===== src/rtl/ctrl_pkg.sv =====
// Shared types and constants for the multi-cycle sequencer.
// Contents: FSM state enum, op_vec bit indices (OP_ADD=31 .. OP_GEQ=0),
// op-class group masks, wb_sel encodings and the op-class enum.
package ctrl_pkg;

  typedef enum logic [2:0] {
    S_IDLE,
    S_FETCH,
    S_DECODE,
    S_EXEC,
    S_MEM,
    S_WB,
    S_HALT
  } state_t;

  typedef enum logic [2:0] {
    CLS_ALU,
    CLS_SPOP,
    CLS_PCOP,
    CLS_BR,
    CLS_LD,
    CLS_ST
  } op_class_t;

  localparam int unsigned OP_ADD    = 31;
  localparam int unsigned OP_AND    = 30;
  localparam int unsigned OP_OR     = 29;
  localparam int unsigned OP_XOR    = 28;
  localparam int unsigned OP_SUB    = 27;
  localparam int unsigned OP_NAND   = 26;
  localparam int unsigned OP_NOR    = 25;
  localparam int unsigned OP_XNOR   = 24;
  localparam int unsigned OP_LU     = 23;
  localparam int unsigned OP_LL     = 22;
  localparam int unsigned OP_ADDI   = 21;
  localparam int unsigned OP_SHIFT  = 20;
  localparam int unsigned OP_RETURN = 19;
  localparam int unsigned OP_JUMP   = 18;
  localparam int unsigned OP_STRSP  = 17;
  localparam int unsigned OP_RTVSP  = 16;
  localparam int unsigned OP_STR    = 15;
  localparam int unsigned OP_RTV    = 14;
  localparam int unsigned OP_READ   = 13;
  localparam int unsigned OP_WRITE  = 12;
  localparam int unsigned OP_GETSP  = 11;
  localparam int unsigned OP_CHGSP  = 10;
  localparam int unsigned OP_SETSP  = 9;
  localparam int unsigned OP_GETPC  = 8;
  localparam int unsigned OP_CHGPC  = 7;
  localparam int unsigned OP_SETPC  = 6;
  localparam int unsigned OP_CHGSPI = 5;
  localparam int unsigned OP_CHGPCI = 4;
  localparam int unsigned OP_EQ     = 3;
  localparam int unsigned OP_LT     = 2;
  localparam int unsigned OP_NEQ    = 1;
  localparam int unsigned OP_GEQ    = 0;

  // Group masks over the 32-bit one-hot vector; together they cover every bit once.
  localparam logic [31:0] MASK_ALU  = 32'hFFF0_0000;  // ADD..SHIFT
  localparam logic [31:0] MASK_PCOP = 32'h000C_01D0;  // RETURN JUMP GETPC CHGPC SETPC CHGPCI
  localparam logic [31:0] MASK_SPOP = 32'h0000_0E20;  // GETSP CHGSP SETSP CHGSPI
  localparam logic [31:0] MASK_ST   = 32'h0002_9000;  // STRSP STR WRITE
  localparam logic [31:0] MASK_LD   = 32'h0001_6000;  // RTVSP RTV READ
  localparam logic [31:0] MASK_BR   = 32'h0000_000F;  // EQ LT NEQ GEQ

  localparam logic [1:0] WB_ALU = 2'b00;
  localparam logic [1:0] WB_MEM = 2'b01;
  localparam logic [1:0] WB_SP  = 2'b10;
  localparam logic [1:0] WB_PC  = 2'b11;

endpackage


===== src/rtl/multicycle_ctrl_op_classifier.sv =====
// op_classifier: combinational op-class decode of the one-hot opcode vector.
// Ports:
//   op_vec    in  [OPW-1:0]  decoder one-hot opcode vector
//   op_class  out op_class_t ALU/SPOP/PCOP/BR/LD/ST (meaningful only when onehot_ok)
//   onehot_ok out            exactly one bit of op_vec is set
module op_classifier
  import ctrl_pkg::*;
#(
  parameter int unsigned OPW = 32
) (
  input  logic [OPW-1:0] op_vec,
  output op_class_t      op_class,
  output logic           onehot_ok
);

  always_comb begin
    op_class = CLS_ALU;
    if      (|(op_vec & OPW'(MASK_ALU)))  op_class = CLS_ALU;
    else if (|(op_vec & OPW'(MASK_SPOP))) op_class = CLS_SPOP;
    else if (|(op_vec & OPW'(MASK_PCOP))) op_class = CLS_PCOP;
    else if (|(op_vec & OPW'(MASK_BR)))   op_class = CLS_BR;
    else if (|(op_vec & OPW'(MASK_LD)))   op_class = CLS_LD;
    else if (|(op_vec & OPW'(MASK_ST)))   op_class = CLS_ST;
  end

  // Nonzero with no second bit set.
  assign onehot_ok = (op_vec != '0) && ((op_vec & (op_vec - OPW'(1))) == '0);

endmodule


===== src/rtl/multicycle_ctrl.sv =====
// multicycle_ctrl: FETCH/DECODE/EXEC/MEM/WB sequencer for the 16-bit Unicycle datapath.
// Optional macro CTRL_PERF_CNT_EN adds perf_retired/perf_stall counters.
// Ports:
//   clk, reset (sync, active-high)
//   op_vec [OPW-1:0] one-hot opcode, cond branch result, mem_ack memory done
//   mem_req/mem_we/addr_sel memory request, ir_load/pc_inc/pc_load IR and PC strobes,
//   reg_we/wb_sel[1:0]/sp_we register-file and SP writes,
//   illegal sticky fault flag, retired one-cycle pulse per completed instruction
//   perf_retired[31:0], perf_stall[31:0] (CTRL_PERF_CNT_EN only)
module multicycle_ctrl #(
  parameter int unsigned OPW      = 32,
  parameter int unsigned WAIT_MAX = 255
) (
  input  logic           clk,
  input  logic           reset,
  input  logic [OPW-1:0] op_vec,
  input  logic           cond,
  input  logic           mem_ack,
  output logic           mem_req,
  output logic           mem_we,
  output logic           addr_sel,
  output logic           ir_load,
  output logic           pc_inc,
  output logic           pc_load,
  output logic           reg_we,
  output logic [1:0]     wb_sel,
  output logic           sp_we,
  output logic           illegal,
  output logic           retired
`ifdef CTRL_PERF_CNT_EN
  ,
  output logic [31:0]    perf_retired,
  output logic [31:0]    perf_stall
`endif
);
  import ctrl_pkg::*;

  state_t    state, nxt;
  op_class_t cls;
  logic      onehot_ok;
  logic      st_q;
  logic      illegal_q;
  logic      set_illegal;
  logic      timeout;
  logic [31:0] wait_cnt;

  op_classifier #(.OPW(OPW)) u_cls (
    .op_vec    (op_vec),
    .op_class  (cls),
    .onehot_ok (onehot_ok)
  );

  // True on the wait cycle that brings the count up to WAIT_MAX.
  assign timeout = (WAIT_MAX != 0) && (wait_cnt == WAIT_MAX - 32'd1);
  assign illegal = illegal_q;

  always_comb begin
    nxt         = state;
    set_illegal = 1'b0;
    mem_req     = 1'b0;
    mem_we      = 1'b0;
    addr_sel    = 1'b0;
    ir_load     = 1'b0;
    pc_inc      = 1'b0;
    pc_load     = 1'b0;
    reg_we      = 1'b0;
    wb_sel      = WB_ALU;
    sp_we       = 1'b0;
    retired     = 1'b0;
    case (state)
      S_IDLE: nxt = S_FETCH;
      S_FETCH: begin
        mem_req = 1'b1;
        if (mem_ack) begin
          ir_load = 1'b1;
          pc_inc  = 1'b1;
          nxt     = S_DECODE;
        end else if (timeout) begin
          set_illegal = 1'b1;
          nxt         = S_HALT;
        end
      end
      S_DECODE: begin
        if (onehot_ok) begin
          nxt = S_EXEC;
        end else begin
          set_illegal = 1'b1;
          nxt         = S_HALT;
        end
      end
      S_EXEC: begin
        retired = 1'b1;
        nxt     = S_FETCH;
        case (cls)
          CLS_ALU: reg_we = 1'b1;
          CLS_SPOP: begin
            if (op_vec[OP_GETSP]) begin
              reg_we = 1'b1;
              wb_sel = WB_SP;
            end else begin
              sp_we = 1'b1;
            end
          end
          CLS_PCOP: begin
            if (op_vec[OP_GETPC]) begin
              reg_we = 1'b1;
              wb_sel = WB_PC;
            end else begin
              pc_load = 1'b1;
              sp_we   = op_vec[OP_RETURN];
            end
          end
          CLS_BR: pc_load = cond;
          default: begin
            retired = 1'b0;
            nxt     = S_MEM;
          end
        endcase
      end
      S_MEM: begin
        mem_req  = 1'b1;
        addr_sel = 1'b1;
        mem_we   = st_q;
        if (mem_ack) begin
          retired = st_q;
          nxt     = st_q ? S_FETCH : S_WB;
        end else if (timeout) begin
          set_illegal = 1'b1;
          nxt         = S_HALT;
        end
      end
      S_WB: begin
        reg_we  = 1'b1;
        wb_sel  = WB_MEM;
        retired = 1'b1;
        nxt     = S_FETCH;
      end
      S_HALT: nxt = S_HALT;
      default: nxt = S_IDLE;
    endcase
  end

  always_ff @(posedge clk) begin
    if (reset) begin
      state     <= S_IDLE;
      st_q      <= 1'b0;
      illegal_q <= 1'b0;
      wait_cnt  <= '0;
    end else begin
      state <= nxt;
      if (set_illegal) illegal_q <= 1'b1;
      // Store/load is latched in EXEC so mem_we stays stable through MEM.
      if (state == S_EXEC) st_q <= (cls == CLS_ST);
      if (mem_req && !mem_ack && !timeout) wait_cnt <= wait_cnt + 32'd1;
      else                                 wait_cnt <= '0;
    end
  end

`ifdef CTRL_PERF_CNT_EN
  always_ff @(posedge clk) begin
    if (reset) begin
      perf_retired <= '0;
      perf_stall   <= '0;
    end else begin
      if (retired)             perf_retired <= perf_retired + 32'd1;
      if (mem_req && !mem_ack) perf_stall   <= perf_stall + 32'd1;
    end
  end
`endif

endmodule


===== config.mk =====
export PLATFORM = ihp-sg13g2
export DESIGN_NAME = multicycle_ctrl
export DESIGN_NICKNAME = d
export VERILOG_FILES = /design/src/rtl/ctrl_pkg.sv /design/src/rtl/multicycle_ctrl_op_classifier.sv /design/src/rtl/multicycle_ctrl.sv
export SDC_FILE = /design/constraint.sdc
export NUM_CORES = 1
export LEC_CHECK = 0
export BUFFER_PORTS_ARGS = -buffer_cell sg13g2_buf_2
export CORE_ASPECT_RATIO = 0.5
export CORE_UTILIZATION = 55
export DETAILED_ROUTE_END_ITERATION = 7
export PLACE_DENSITY_LB_ADDON = 0.05
export SYNTH_ARGS = -nofsm -noshare
export SYNTH_HDL_FRONTEND = slang
export SYNTH_SLANG_ARGS = --single-unit

===== constraint.sdc =====
create_clock -name clk -period 1.7 [get_ports clk]
set_input_delay 0.34 -clock clk [delete_from_list [all_inputs] [get_ports clk]]
set_output_delay 0.34 -clock clk [all_outputs]
set_load 0.02 [all_outputs]

# Word-level counts from Yosys, hierarchy flattened
# Index checks and enable logic that the tools add are counted.
[op_classes]
n_addsub = 2
eq_ne = 11
mux = 40
bitwise = 2
reduce_logical = 19
[op_table]
columns = ["cell", "n"]
rows = [
  ["$mux 3", 12],
  ["$add 32x1->32 const B", 1],
  ["$and 32x32->32", 1],
  ["$eq 32x8->1 const B", 1],
  ["$logic_not 32->1", 1],
  ["$reduce_bool 32->1", 1],
  ["$sub 32x1->32 const B", 1],
  ["$pmux 3 s6", 1],
  ["$mux 1", 17],
  ["$eq 3x2->1 const B", 4],
  ["$eq 3x3->1 const B", 4],
  ["$reduce_or 12->1", 1],
  ["$reduce_or 4->1", 3],
  ["$pmux 1 s2", 4],
  ["$pmux 2 s2", 2],
  ["$eq 3x1->1 const B", 2],
  ["$logic_not 3->1", 2],
  ["$pmux 1 s3", 2],
  ["$reduce_or 2->1", 3],
  ["$reduce_or 3->1", 2],
  ["$reduce_or 6->1", 1],
  ["$mux 2", 2],
  ["$logic_and 1x1->1", 3],
  ["$logic_not 1->1", 2],
  ["$not 1->1", 1],
]
[totals]
regBits = 37
inputBits = 36
out_inout_bits = 12
word_cells = 78

# Depth between registers and ports, before layout
# Gate-level depths: netlist (run 1).
[depth]
depth_word = 11
ltp_mapped = 8
ltp_nobuf = 7

# By module
# Synthesis (run 1) repeated with hierarchy kept, for this count alone.
[unflattened]
cells_unflattened = 320
hier_area_um2 = 4635.6
[modules_own_cells]
columns = ["module", "instances", "cells_per_inst", "area_per_inst_um2", "seq_area_each_um2"]
rows = [
  ["multicycle_ctrl", 1, 240, 3806.5, 1812.6],
  ["op_classifier", 1, 80, 829.1, 0.0],
]

# Worst setup path before layout (run 1)
# No wires, ideal clock.
[synth_timing]
kind = "input to output"
start = "input op_vec[25]"
end = "output reg_we"
t_arrival_ps = 1255
required_ps = 1360
path_slack_ps = 105
path_stages = 5
path_buffers = 0
path_cell_list = "nor4_1 -> nand4_1 -> o21ai_1 -> and2_1 -> or2_1"
[synth_via]
elab_chain_len = 5
word_cells_on_any_way = 7
classes_between = "eq/ne: 2; mux: 3; reduce/logical: 2"
[synth_lines]
columns = ["element", "line_no", "rtl"]
rows = [
  ["start, declared", "multicycle_ctrl.sv:16", "input logic [OPW-1:0] op_vec,"],
  ["$reduce_or 12->1 (*)", "multicycle_ctrl_op_classifier.sv:18", "if (|(op_vec & OPW'(MASK_ALU))) op_class = CLS_ALU;"],
  ["$mux 3 (*)", "multicycle_ctrl_op_classifier.sv:18", ""],
  ["$eq 3x2->1 (tied with other cells)", "multicycle_ctrl.sv:94", "case (cls)"],
  ["$pmux 1 s3 (*)", "multicycle_ctrl.sv:94", ""],
  ["$pmux 1 s2 (*)", "multicycle_ctrl.sv:70", "case (state)"],
  ["end, declared", "multicycle_ctrl.sv:25", "output logic reg_we,"],
]
# Mark *: on every way between the ends. The rest lies on a longest branch, timed or not.

# Final worst setup path (run 1)
[layout_timing]
start = "input op_vec[6]"
end = "output retired"
[layout_via]
elab_chain_len = 8
word_cells_on_any_way = 11
classes_between = "eq/ne: 3; mux: 5; reduce/logical: 3"
[layout_lines]
columns = ["element", "line_no", "rtl"]
rows = [
  ["$reduce_or 6->1 (*)", "multicycle_ctrl_op_classifier.sv:20", "else if (|(op_vec & OPW'(MASK_PCOP))) op_class = CLS_PCOP;"],
  ["$mux 3 (*)", "multicycle_ctrl_op_classifier.sv:20", ""],
  ["$mux 3 (*)", "multicycle_ctrl_op_classifier.sv:19", "else if (|(op_vec & OPW'(MASK_SPOP))) op_class = CLS_SPOP;"],
  ["$mux 3 (*)", "multicycle_ctrl_op_classifier.sv:18", ""],
  ["$eq 3x2->1 (tied with other cells)", "multicycle_ctrl.sv:94", ""],
  ["$reduce_or 4->1 (no source line) (*)", "-", ""],
  ["$mux 1 (*)", "multicycle_ctrl.sv:94", ""],
  ["$pmux 1 s3 (*)", "multicycle_ctrl.sv:70", ""],
  ["end, declared", "multicycle_ctrl.sv:29", "output logic retired"],
]
# Marks and branches as above.

==> summary.txt, run 1 <==
Timing
  – Clock Skews: 6.55 ps
  – Max_slew headroom: 89.7%
  – Final hold vios: 0
  – Final Setup Violations: 2
  – Fin crit period: 1700 ps
  – Max Clk Rate: 0.588 GHz
  – Worst setup margin: -0.905 ps
  – Period utilization: 100%
  – Setup TNS: -1.39 ps
  – Max-slew violations: 0
  – Pins over their fanout limit: 0
  – Worst-Margin Slew: 258 ps
  – RSZ-0062 raised after global routing: true

Placed design
  – Setup WS pre-CTS: -43.8 ps
  – Final GP Congestion: around 0.60
  – Port Buffers: 47
  – Placed cell count: 420
  – Hpwl dp: 6980 um

Finish
  – Share of cells above drive strength 1: 17.5%
  – Final #Nets: 475
  – Storage cell area: 0.00181 mm^2
  – Antenna cell count: 0
  – Multi-input gate area: 0.00261 mm^2
  – Final cell count without fillers: 440
  – Fill cells: 377
  – Area grow syn2layout: 24.3%

Floorplanning
  – Row count: 16
  – IO Pins: between 40 and 50
  – Die width: roughly 160 um
  – Die height: 99.1 um
  – Core Box Area: 0.00772 mm^2
  – Well-tap cell count: 0
  – Die Area: 0.0162 mm^2
  – Starting Density: 58.6%

Route
  – WL final: 8860 um
  – Highest layer used for signal routing: Metal5
  – ANT nets after route: 0
  – Via/cell ratio: 5.84
  – Wire length on Metal3: 3810 um
  – Wire length on Metal2: 4760 um
  – DR WL Metal4: 290 um
  – # DRC: 0
  – Drt pass-1 iters: 4
  – Number of DRC markers in iteration 0: 192
  – Wire per inst: 20.1 um
  – DR vias: 2569

Yosys
  – Sequential cell area fraction in the yosys report: 40.1%
  – Post-Synthesis Cells: 317
  – Post-synth cell types: 35
  – Syn Area/Cell: 14.3 um^2
  – Top FF cell, synth: dfrbpq_1
  – Netlist area before placement: 0.00452 mm^2
  – Yosys warns: 1
  – FF+latch count, synth: 37

Setup path
  – Flop2flop setup slack: 150 ps
  – CP Max Fanout: 3
  – Worst r2r src: wait_cnt[5]
  – Worst R2R End: wait_cnt[18]
  – CP Class: primary input to output port
  – CP Launch Type: primary input
  – Worst reg-to-reg path cell count: 7
  – CP Capture Type: output port
  – Worst path required time: 1360 ps
  – Worst Path Arrival: ~1400 ps

Outcome
  – Failing checks: negative setup slack
  – Status: finished with violations

Power and ir drop
  – Power Dens Cells: approximately 330 mW/mm^2
  – Leak Pwr: 153 nW
  – Worst ir drop on vdd: between 1.5 and 2 mV
  – Pwr Total: 1.85 mW

Global routing
  – Total GRT Usage: 7.73%
  – Antenna violations before repair: 0
  – Vias in the first global route: approximately 2500
  – Pin count of the biggest net entering global routing: 9
  – First-pass GRT wire length: 14300 um
  – Gr ovfl total: 0

CTS
  – Clk sink count: 37
  – Clk Latency, worst-skew pair: 220 ps
  – Hold buffer count at CTS: 0
  – TritonCTS clock tree: built
  – CTS root buf: buf_4
  – Clock slew at reported path FFs: 40 ps
  – CTS Buffer Depth: 2
  – H-tree depth: 3
  – TritonCTS buffer count: 9

Min path
  – WHS Path Cells: 2
  – Hold_sp: reset
  – Hold Path End: st_q
  – Worst min path class: primary input to flop

Run
  – Maxcap violations: 0
[critical path: stages]
cell     delay (ps)
buf_2            60
nor4_2          210
buf_1           130
nand3_1         110
buf_1           110
nor3_2           90
o21ai_1          80
nand2_1          50
o21ai_1          60
buf_2           110
[repair_timing]
item,in CTS,in global routing
hold endpoints to repair,0,0
resized for setup,1,9
pin swaps,1,5
endpoints found under the setup margin,4,5
setup buffers,1,7
[layer usage]
metal   up-vias  track usage, %
Metal1     1341               -
Metal3       61            11.7
Metal4        2               0
Metal2     1165            20.4
Metal5        -               0
[kinds of logic (layout without fill, tap and decap cells)]
| kind of cell | after synthesis | in the layout | share of synthesized area [%] |
|---|---|---|---|
| buffers and inverters | 24 | 111 | 3.65 |
| AOI/OAI and AO/OA | 48 | 48 | 10.1 |
| xor gates and xnor gates | 32 | 32 | 10.3 |
| and+or+nand+nor | 174 | 174 | 35.4 |
| other | 1 | 37 | 0.160 |
| muxes | 1 | 1 | 0.401 |
| DFF | 37 | 37 | 40.1 |
[flip-flops by register name, indices dropped and copies added (netlist names)]
register,flops
wait_cnt,32
st_q,1
state,3
illegal,1
[worst max path at each step]
stage,from,to,slack [ps],depth (start not counted)
after detailed placement,op_vec[10],wb_sel[1],-40,8
after floorplan,op_vec[25],reg_we,110,5
after CTS,op_vec[22],wb_sel[1],5,8
after global routing,op_vec[6],retired,-50,10
final,op_vec[6],retired,-0.9,10
after global placement,op_vec[10],state[0],10,9
[synth_stat cells, types with 2 or more instances]
master / number / area [um^2]
nand4_1: 11 / 120
nand3b_1: 3 / 38.1
nor3_1: 13 / 118
and3_1: 2 / 25.4
and2_1: 5 / 45.4
dfrbpq_1: 37 / 1810
nor4_2: 3 / 65.3
xor2_1: 19 / 276
a22oi_1: 2 / 21.7
buf_1: 7 / 50.8
nand2b_1: 5 / 45.4
or2_1: 4 / 36.3
a21o_1: 3 / 38.1
a21oi_1: 19 / 172
nor2_2: 2 / 21.8
nand3_1: 17 / 154
nor2_1: 52 / 377
nor2b_1: 4 / 36.3
or4_1: 2 / 29.0
nand2_1: 26 / 189
and4_1: 4 / 58.1
or3_1: 2 / 25.4
o21ai_1: 23 / 209
inv_1: 15 / 81.6
nor4_1: 15 / 163
xnor2_1: 13 / 189
[final cells by class]
type,count,share of cell area [%]
clock buffers,9,2.32
clock inverters,3,0.290
inverters,15,1.45
multi-input cells,255,46.4
flip-flops and latches,37,32.2
tie cells,37,4.77
repair buffers,84,12.5
[report_power, final]
group          internal [mW]  switching [mW]  total (mW)
Sequential              1.20          0.0142        1.21
Clock                  0.199           0.192       0.391
Combinational         0.0949           0.152       0.247
[per-stage QoR]
| step | instance area [um^2] | hold slack, ps | util, % |
|---|---|---|---|
| after CTS | 5510 | 277 | 71.4 |
| final | 5620 | 293 | 72.8 |
| after detailed placement | 5350 | 315 | 69.2 |
| after global placement | 5350 | 306 | 69.2 |
| after floorplan | 4780 | 287 | - |
| after global routing | 5620 | 295 | 72.8 |
[cells in the final DEF, fill, tap and decap left out, drive strengths merged, types with 18 or more instances in the layout]
master / instances
dfrbpq: 37
nor2: 54
nor4: 18
nand2: 26
inv: 18
o21ai: 23
xor2: 19
tiehi: 37
a21oi: 19
buf: 93
(Power assumes the default switching activity.)
==> inputs of run 2 (changes only) <==
==> constraint.sdc (replaced) <==
create_clock -name clk -period 2.1 [get_ports clk]
set_input_delay 0.42 -clock clk [delete_from_list [all_inputs] [get_ports clk]]
set_output_delay 0.42 -clock clk [all_outputs]
set_load 0.02 [all_outputs]
==> summary.txt, run 2 (synthesis results as in run 1) <==
CTS
  – CTS root buf: buf_4
  – TritonCTS clock tree: built
  – Clk Latency, worst-skew pair: between 200 and 250 ps
  – Setup Buffers After CTS: 0
  – Clock slew at reported path FFs: 40 ps
  – Resized Gates After CTS: 0
  – Hold buffer count at CTS: 0
  – Clk sink count: 37
  – CTS Buffer Depth: 2
  – H-tree depth: 3
  – TritonCTS buffer count: 9

Route
  – Drt pass-1 iters: 6
  – DR vias: 2348
  – # DRC: 0
  – WL final: 7860 um
  – Via/cell ratio: about 5.7
  – Number of DRC markers in iteration 0: 170
  – ANT nets after route: 0
  – Wire per inst: 19.0 um

Timing
  – Period utilization: 92.8%
  – Hold WS: approximately 330 ps
  – Max_slew headroom: 88.0%
  – Fin crit period: 1950 ps
  – Worst setup margin: 151 ps
  – Final hold vios: 0
  – Final Setup Violations: 0
  – Max-slew violations: 0
  – Clock Skews: 6.70 ps
  – Max Clk Rate: 0.513 GHz
  – Worst-Margin Slew: 300 ps
  – RSZ-0062 raised after global routing: false
  – Pins over their fanout limit: 0
  – Setup TNS: 0 ps

Finish
  – Multi-input gate area: 0.00254 mm^2
  – Storage cell area: 0.00181 mm^2
  – Final #Nets: 449
  – Area grow syn2layout: 18.4%
  – Most flop-heavy register: wait_cnt
  – Post-route cell area: 0.00535 mm^2
  – Commonest non-fill, non-tap cell in the layout: nor2_1
  – Antenna cell count: 0
  – Share of cells above drive strength 1: between 10% and 20%
  – Post-layout util: 69.3%
  – Max reg flops: 32
  – Most frequent cells in the layout: nor2_1 (52), buf_2 (47), dfrbpq_1 (37), tiehi (37), nand2_1 (26)
  – Fill cells: approximately 370
  – Largest registers: wait_cnt: 32 flops, state: 3 flops
  – Final cell count without fillers: 414

Setup path
  – Worst path required time: 1680 ps
  – CP Capture Type: output port
  – Top cell by count, worst path: buf_2
  – CP Class: primary input to output port
  – Slowest-stage cell, CP: nor4_1
  – CP Max Fanout: 4
  – Kind of cell adding the most delay to the critical path: simple AND/OR/NAND/NOR gates
  – Worst Path Arrival: approximately 1500 ps
  – Crit path cell chain: buf_2, nor4_1, nand4_1, buf_1, o21ai_1, nor3_1, a21o_1, buf_2
  – Buf/Inv on CP: 3
  – CP Launch Type: primary input
  – Max incr delay on CP: 290 ps

Floorplanning
  – Die height: slightly below 100 um
  – Die Area: 0.0162 mm^2
  – Well-tap cell count: 0
  – Starting Density: 58.6%
  – Core Box Area: 0.00772 mm^2
  – IO Pins: 48
  – Row count: 16
  – Die width: ~160 um

Power and ir drop
  – Leak Pwr: 172 nW
  – Worst ir drop on vdd: 1.88 mV
  – Pwr Total: between 1 and 1.5 mW
  – Power Dens Cells: roughly 280 mW/mm^2

Placed design
  – Placement Cell Area: 0.00521 mm^2
  – Port Buffers: 47
  – Setup WS pre-CTS: 169 ps
  – Final GP Congestion: about 0.58
  – Hpwl dp: 6360 um
  – Placed cell count: 402

Min path
  – Worst min path class: flop to flop

Outcome
  – Status: completed

Global routing
  – Pin count of the biggest net entering global routing: 9
  – Gr ovfl total: 0
  – First-pass GRT wire length: ~13000 um
  – Total GRT Usage: 7.10%
  – Antenna violations before repair: 0
  – Vias in the first global route: between 2000 and 2500

Run
  – Maxcap violations: 0
[run 2: final timing paths]
kind / startpoint / slack [ps] / endpoint / cells past startpoint
setup reg to reg: wait_cnt[0] / 500 / wait_cnt[21] / 7
hold / removal: st_q / 330 / st_q / 2
hold reg to reg: st_q / 330 / st_q / 2
setup / recovery: op_vec[21] / 150 / wb_sel[1] / 8
[run 2: routing by layer]
layer   share of wire [%]  up-vias  GRT usage [%]  wire length, um
Metal1                  -     1288              -                -
Metal2                 53     1019           18.0             4130
Metal3                 45       41           11.3             3550
Metal4                2.3        0              0              181
Metal5                  0        -              0                0
[run 2: cell type report]
| cell class | instances | share of cell area [%] |
|---|---|---|
| Clock buffer | 9 | 2.44 |
| Clock inverter | 3 | 0.305 |
| Inverter | 15 | 1.52 |
| Multi-Input combinational cell | 255 | 47.4 |
| Sequential cell | 37 | 33.9 |
| Tie cell | 37 | 5.02 |
| Timing Repair Buffer | 58 | 9.45 |
[run 2: power by group]
part	internal [mW]	switching (mW)	total, mW
sequential	0.972	0.00930	0.981
clock	0.161	0.156	0.318
combinational	0.0719	0.117	0.189
total	1.20	0.283	1.49
[run 2: worst min-delay path, stage by stage, from the launching register on]
cell	delay, ps
dfrbpq_1	200
nand2_1	40
a21oi_1	50
==> inputs of run 3 (changes only) <==
--- a/config.mk
+++ b/config.mk
@@ -7,6 +7,7 @@
 export LEC_CHECK = 0
 export BUFFER_PORTS_ARGS = -buffer_cell sg13g2_buf_2
 export CORE_ASPECT_RATIO = 0.5
+export CORE_MARGIN = 30
 export CORE_UTILIZATION = 55
 export DETAILED_ROUTE_END_ITERATION = 7
 export PLACE_DENSITY_LB_ADDON = 0.05
==> constraint.sdc (replaced) <==
create_clock -name clk -period 2.3 [get_ports clk]
set_input_delay 0.46 -clock clk [delete_from_list [all_inputs] [get_ports clk]]
set_output_delay 0.46 -clock clk [all_outputs]
set_load 0.02 [all_outputs]
==> summary.txt, run 3 (synthesis results as in run 1) <==
Outcome
  – Status: completed

Finish
  – Fill cells: about 400
  – Most flop-heavy register: wait_cnt
  – Area grow syn2layout: 17.9%
  – Antenna cell count: 0
  – Final #Nets: 446
  – Largest registers: wait_cnt: 32 flops, state: 3 flops
  – Post-layout util: slightly below 70%
  – Most frequent cells in the layout: nor2_1 (52), buf_2 (47), dfrbpq_1 (37), tiehi (37), nand2_1 (26)
  – Post-route cell area: 0.00533 mm^2
  – Max reg flops: 32
  – Commonest non-fill, non-tap cell in the layout: nor2_1
  – Final cell count without fillers: 411
  – Share of cells above drive strength 1: 15.8%

Setup path
  – CP Capture Type: output port
  – Worst R2R End: wait_cnt[6]
  – Kind of cell adding the most delay to the critical path: simple AND/OR/NAND/NOR gates
  – Worst path required time: 1840 ps
  – Worst Path Arrival: 1710 ps
  – Crit. Startpoint: op_vec[21]
  – Flop2flop setup slack: 550 ps
  – Buf/Inv on CP: 2
  – Top cell by count, worst path: buf_2
  – Slowest-stage cell, CP: nand4_1
  – CP Max Fanout: 4
  – Max incr delay on CP: 350 ps
  – CP Class: primary input to output port
  – Worst reg-to-reg path cell count: 7
  – CP endpoint: reg_we
  – Worst r2r src: wait_cnt[5]
  – CP Launch Type: primary input
  – Crit path cell chain: buf_2, nor4_1, nand4_1, o21ai_1, a21oi_1, or2_1, buf_2
  – Crit path depth: 7

CTS
  – Clock slew at reported path FFs: 40 ps
  – Hold buffer count at CTS: 0
  – TritonCTS buffer count: 9
  – CTS Buffer Depth: 2
  – Resized Gates After CTS: 0
  – Clk sink count: 37
  – Setup Buffers After CTS: 0
  – H-tree depth: 3
  – TritonCTS clock tree: built
  – Clk Latency, worst-skew pair: 230 ps
  – CTS root buf: buf_4

Floorplanning
  – Well-tap cell count: 0
  – IO Pins: 48
  – Die width: 188 um
  – Core Box Area: 0.00772 mm^2
  – Die Area: 0.0234 mm^2
  – Die height: 124 um
  – Starting Density: between 50% and 60%
  – Row count: 16

Timing
  – Max_slew headroom: 87.5%
  – Final hold vios: 0
  – RSZ-0062 raised after global routing: false
  – Pins over their fanout limit: 0
  – Max Clk Rate: between 0.4 and 0.5 GHz
  – Hold WS: around 330 ps
  – Worst-Margin Slew: 314 ps
  – Final Setup Violations: 0
  – Fin crit period: 2170 ps
  – Max-slew violations: 0
  – Worst setup margin: ~130 ps
  – Clock Skews: 3.86 ps
  – Period utilization: 94.3%
  – Setup TNS: 0 ps

Min path
  – WHS Path Cells: 2
  – Worst min path class: flop to flop

Placed design
  – Final GP Congestion: 0.572
  – Placed cell count: 399
  – Hpwl dp: roughly 7300 um
  – Port Buffers: 47
  – Setup WS pre-CTS: about 170 ps
  – Placement Cell Area: 0.00519 mm^2

Route
  – WL final: 8870 um
  – ANT nets after route: 0
  – Drt pass-1 iters: 4
  – Via/cell ratio: 5.69
  – Number of DRC markers in iteration 0: 158
  – # DRC: 0
  – Wire per inst: ~22 um
  – DR vias: approximately 2300

Global routing
  – Total GRT Usage: 5.28%
  – Vias in the first global route: 2436
  – Metal2 GRT Util: 12.4%
  – Metal4 usage: 0%
  – Gr ovfl total: 0
  – First-pass GRT wire length: around 14000 um
  – Antenna violations before repair: 0
  – GRT busiest layer: Metal2
  – Metal3 global-route usage: roughly 9.1%
  – Pin count of the biggest net entering global routing: 9

Power and ir drop
  – Worst ir drop on vdd: 3.57 mV
  – Power Dens Cells: 255 mW/mm^2
  – Leak Pwr: 170 nW
  – Pwr Total: roughly 1.4 mW

Run
  – Maxcap violations: 0
## run 3: worst min path at each step
stage,start,to,slack (ps)
after global routing,st_q,st_q,360
after floorplan,st_q,st_q,290
after CTS,st_q,st_q,330
final,st_q,st_q,330
after global placement,st_q,st_q,310
after detailed placement,st_q,st_q,320
## run 3: layout make-up
| type | count | area (um^2) | share of cell area [%] |
|---|---|---|---|
| clock buffer | 9 | 131 | 2.45 |
| tie | 37 | 269 | 5.04 |
| multi-input combinational | 255 | 2540 | 47.6 |
| inverter | 15 | 81.6 | 1.53 |
| sequential | 37 | 1810 | 34.0 |
| timing repair buffer | 55 | 484 | 9.08 |
| clock inverter | 3 | 16.3 | 0.306 |
## run 3: tightest hold or removal path: stages, from the launching register on
cell      delay, ps
dfrbpq_1        200
nand2_1          40
a21oi_1          50
## run 3: power by group
| part | switching (mW) | internal (mW) |
|---|---|---|
| Clock | 0.143 | 0.147 |
| Combinational | 0.109 | 0.0651 |
| Sequential | 0.00909 | 0.887 |
| Total | 0.261 | 1.10 |
## run 3: metal layers
metal   vias up  wire length, um
Metal1     1283                -
Metal2     1018             4390
Metal3       37             4370
Metal4        0              110
Metal5        -                0
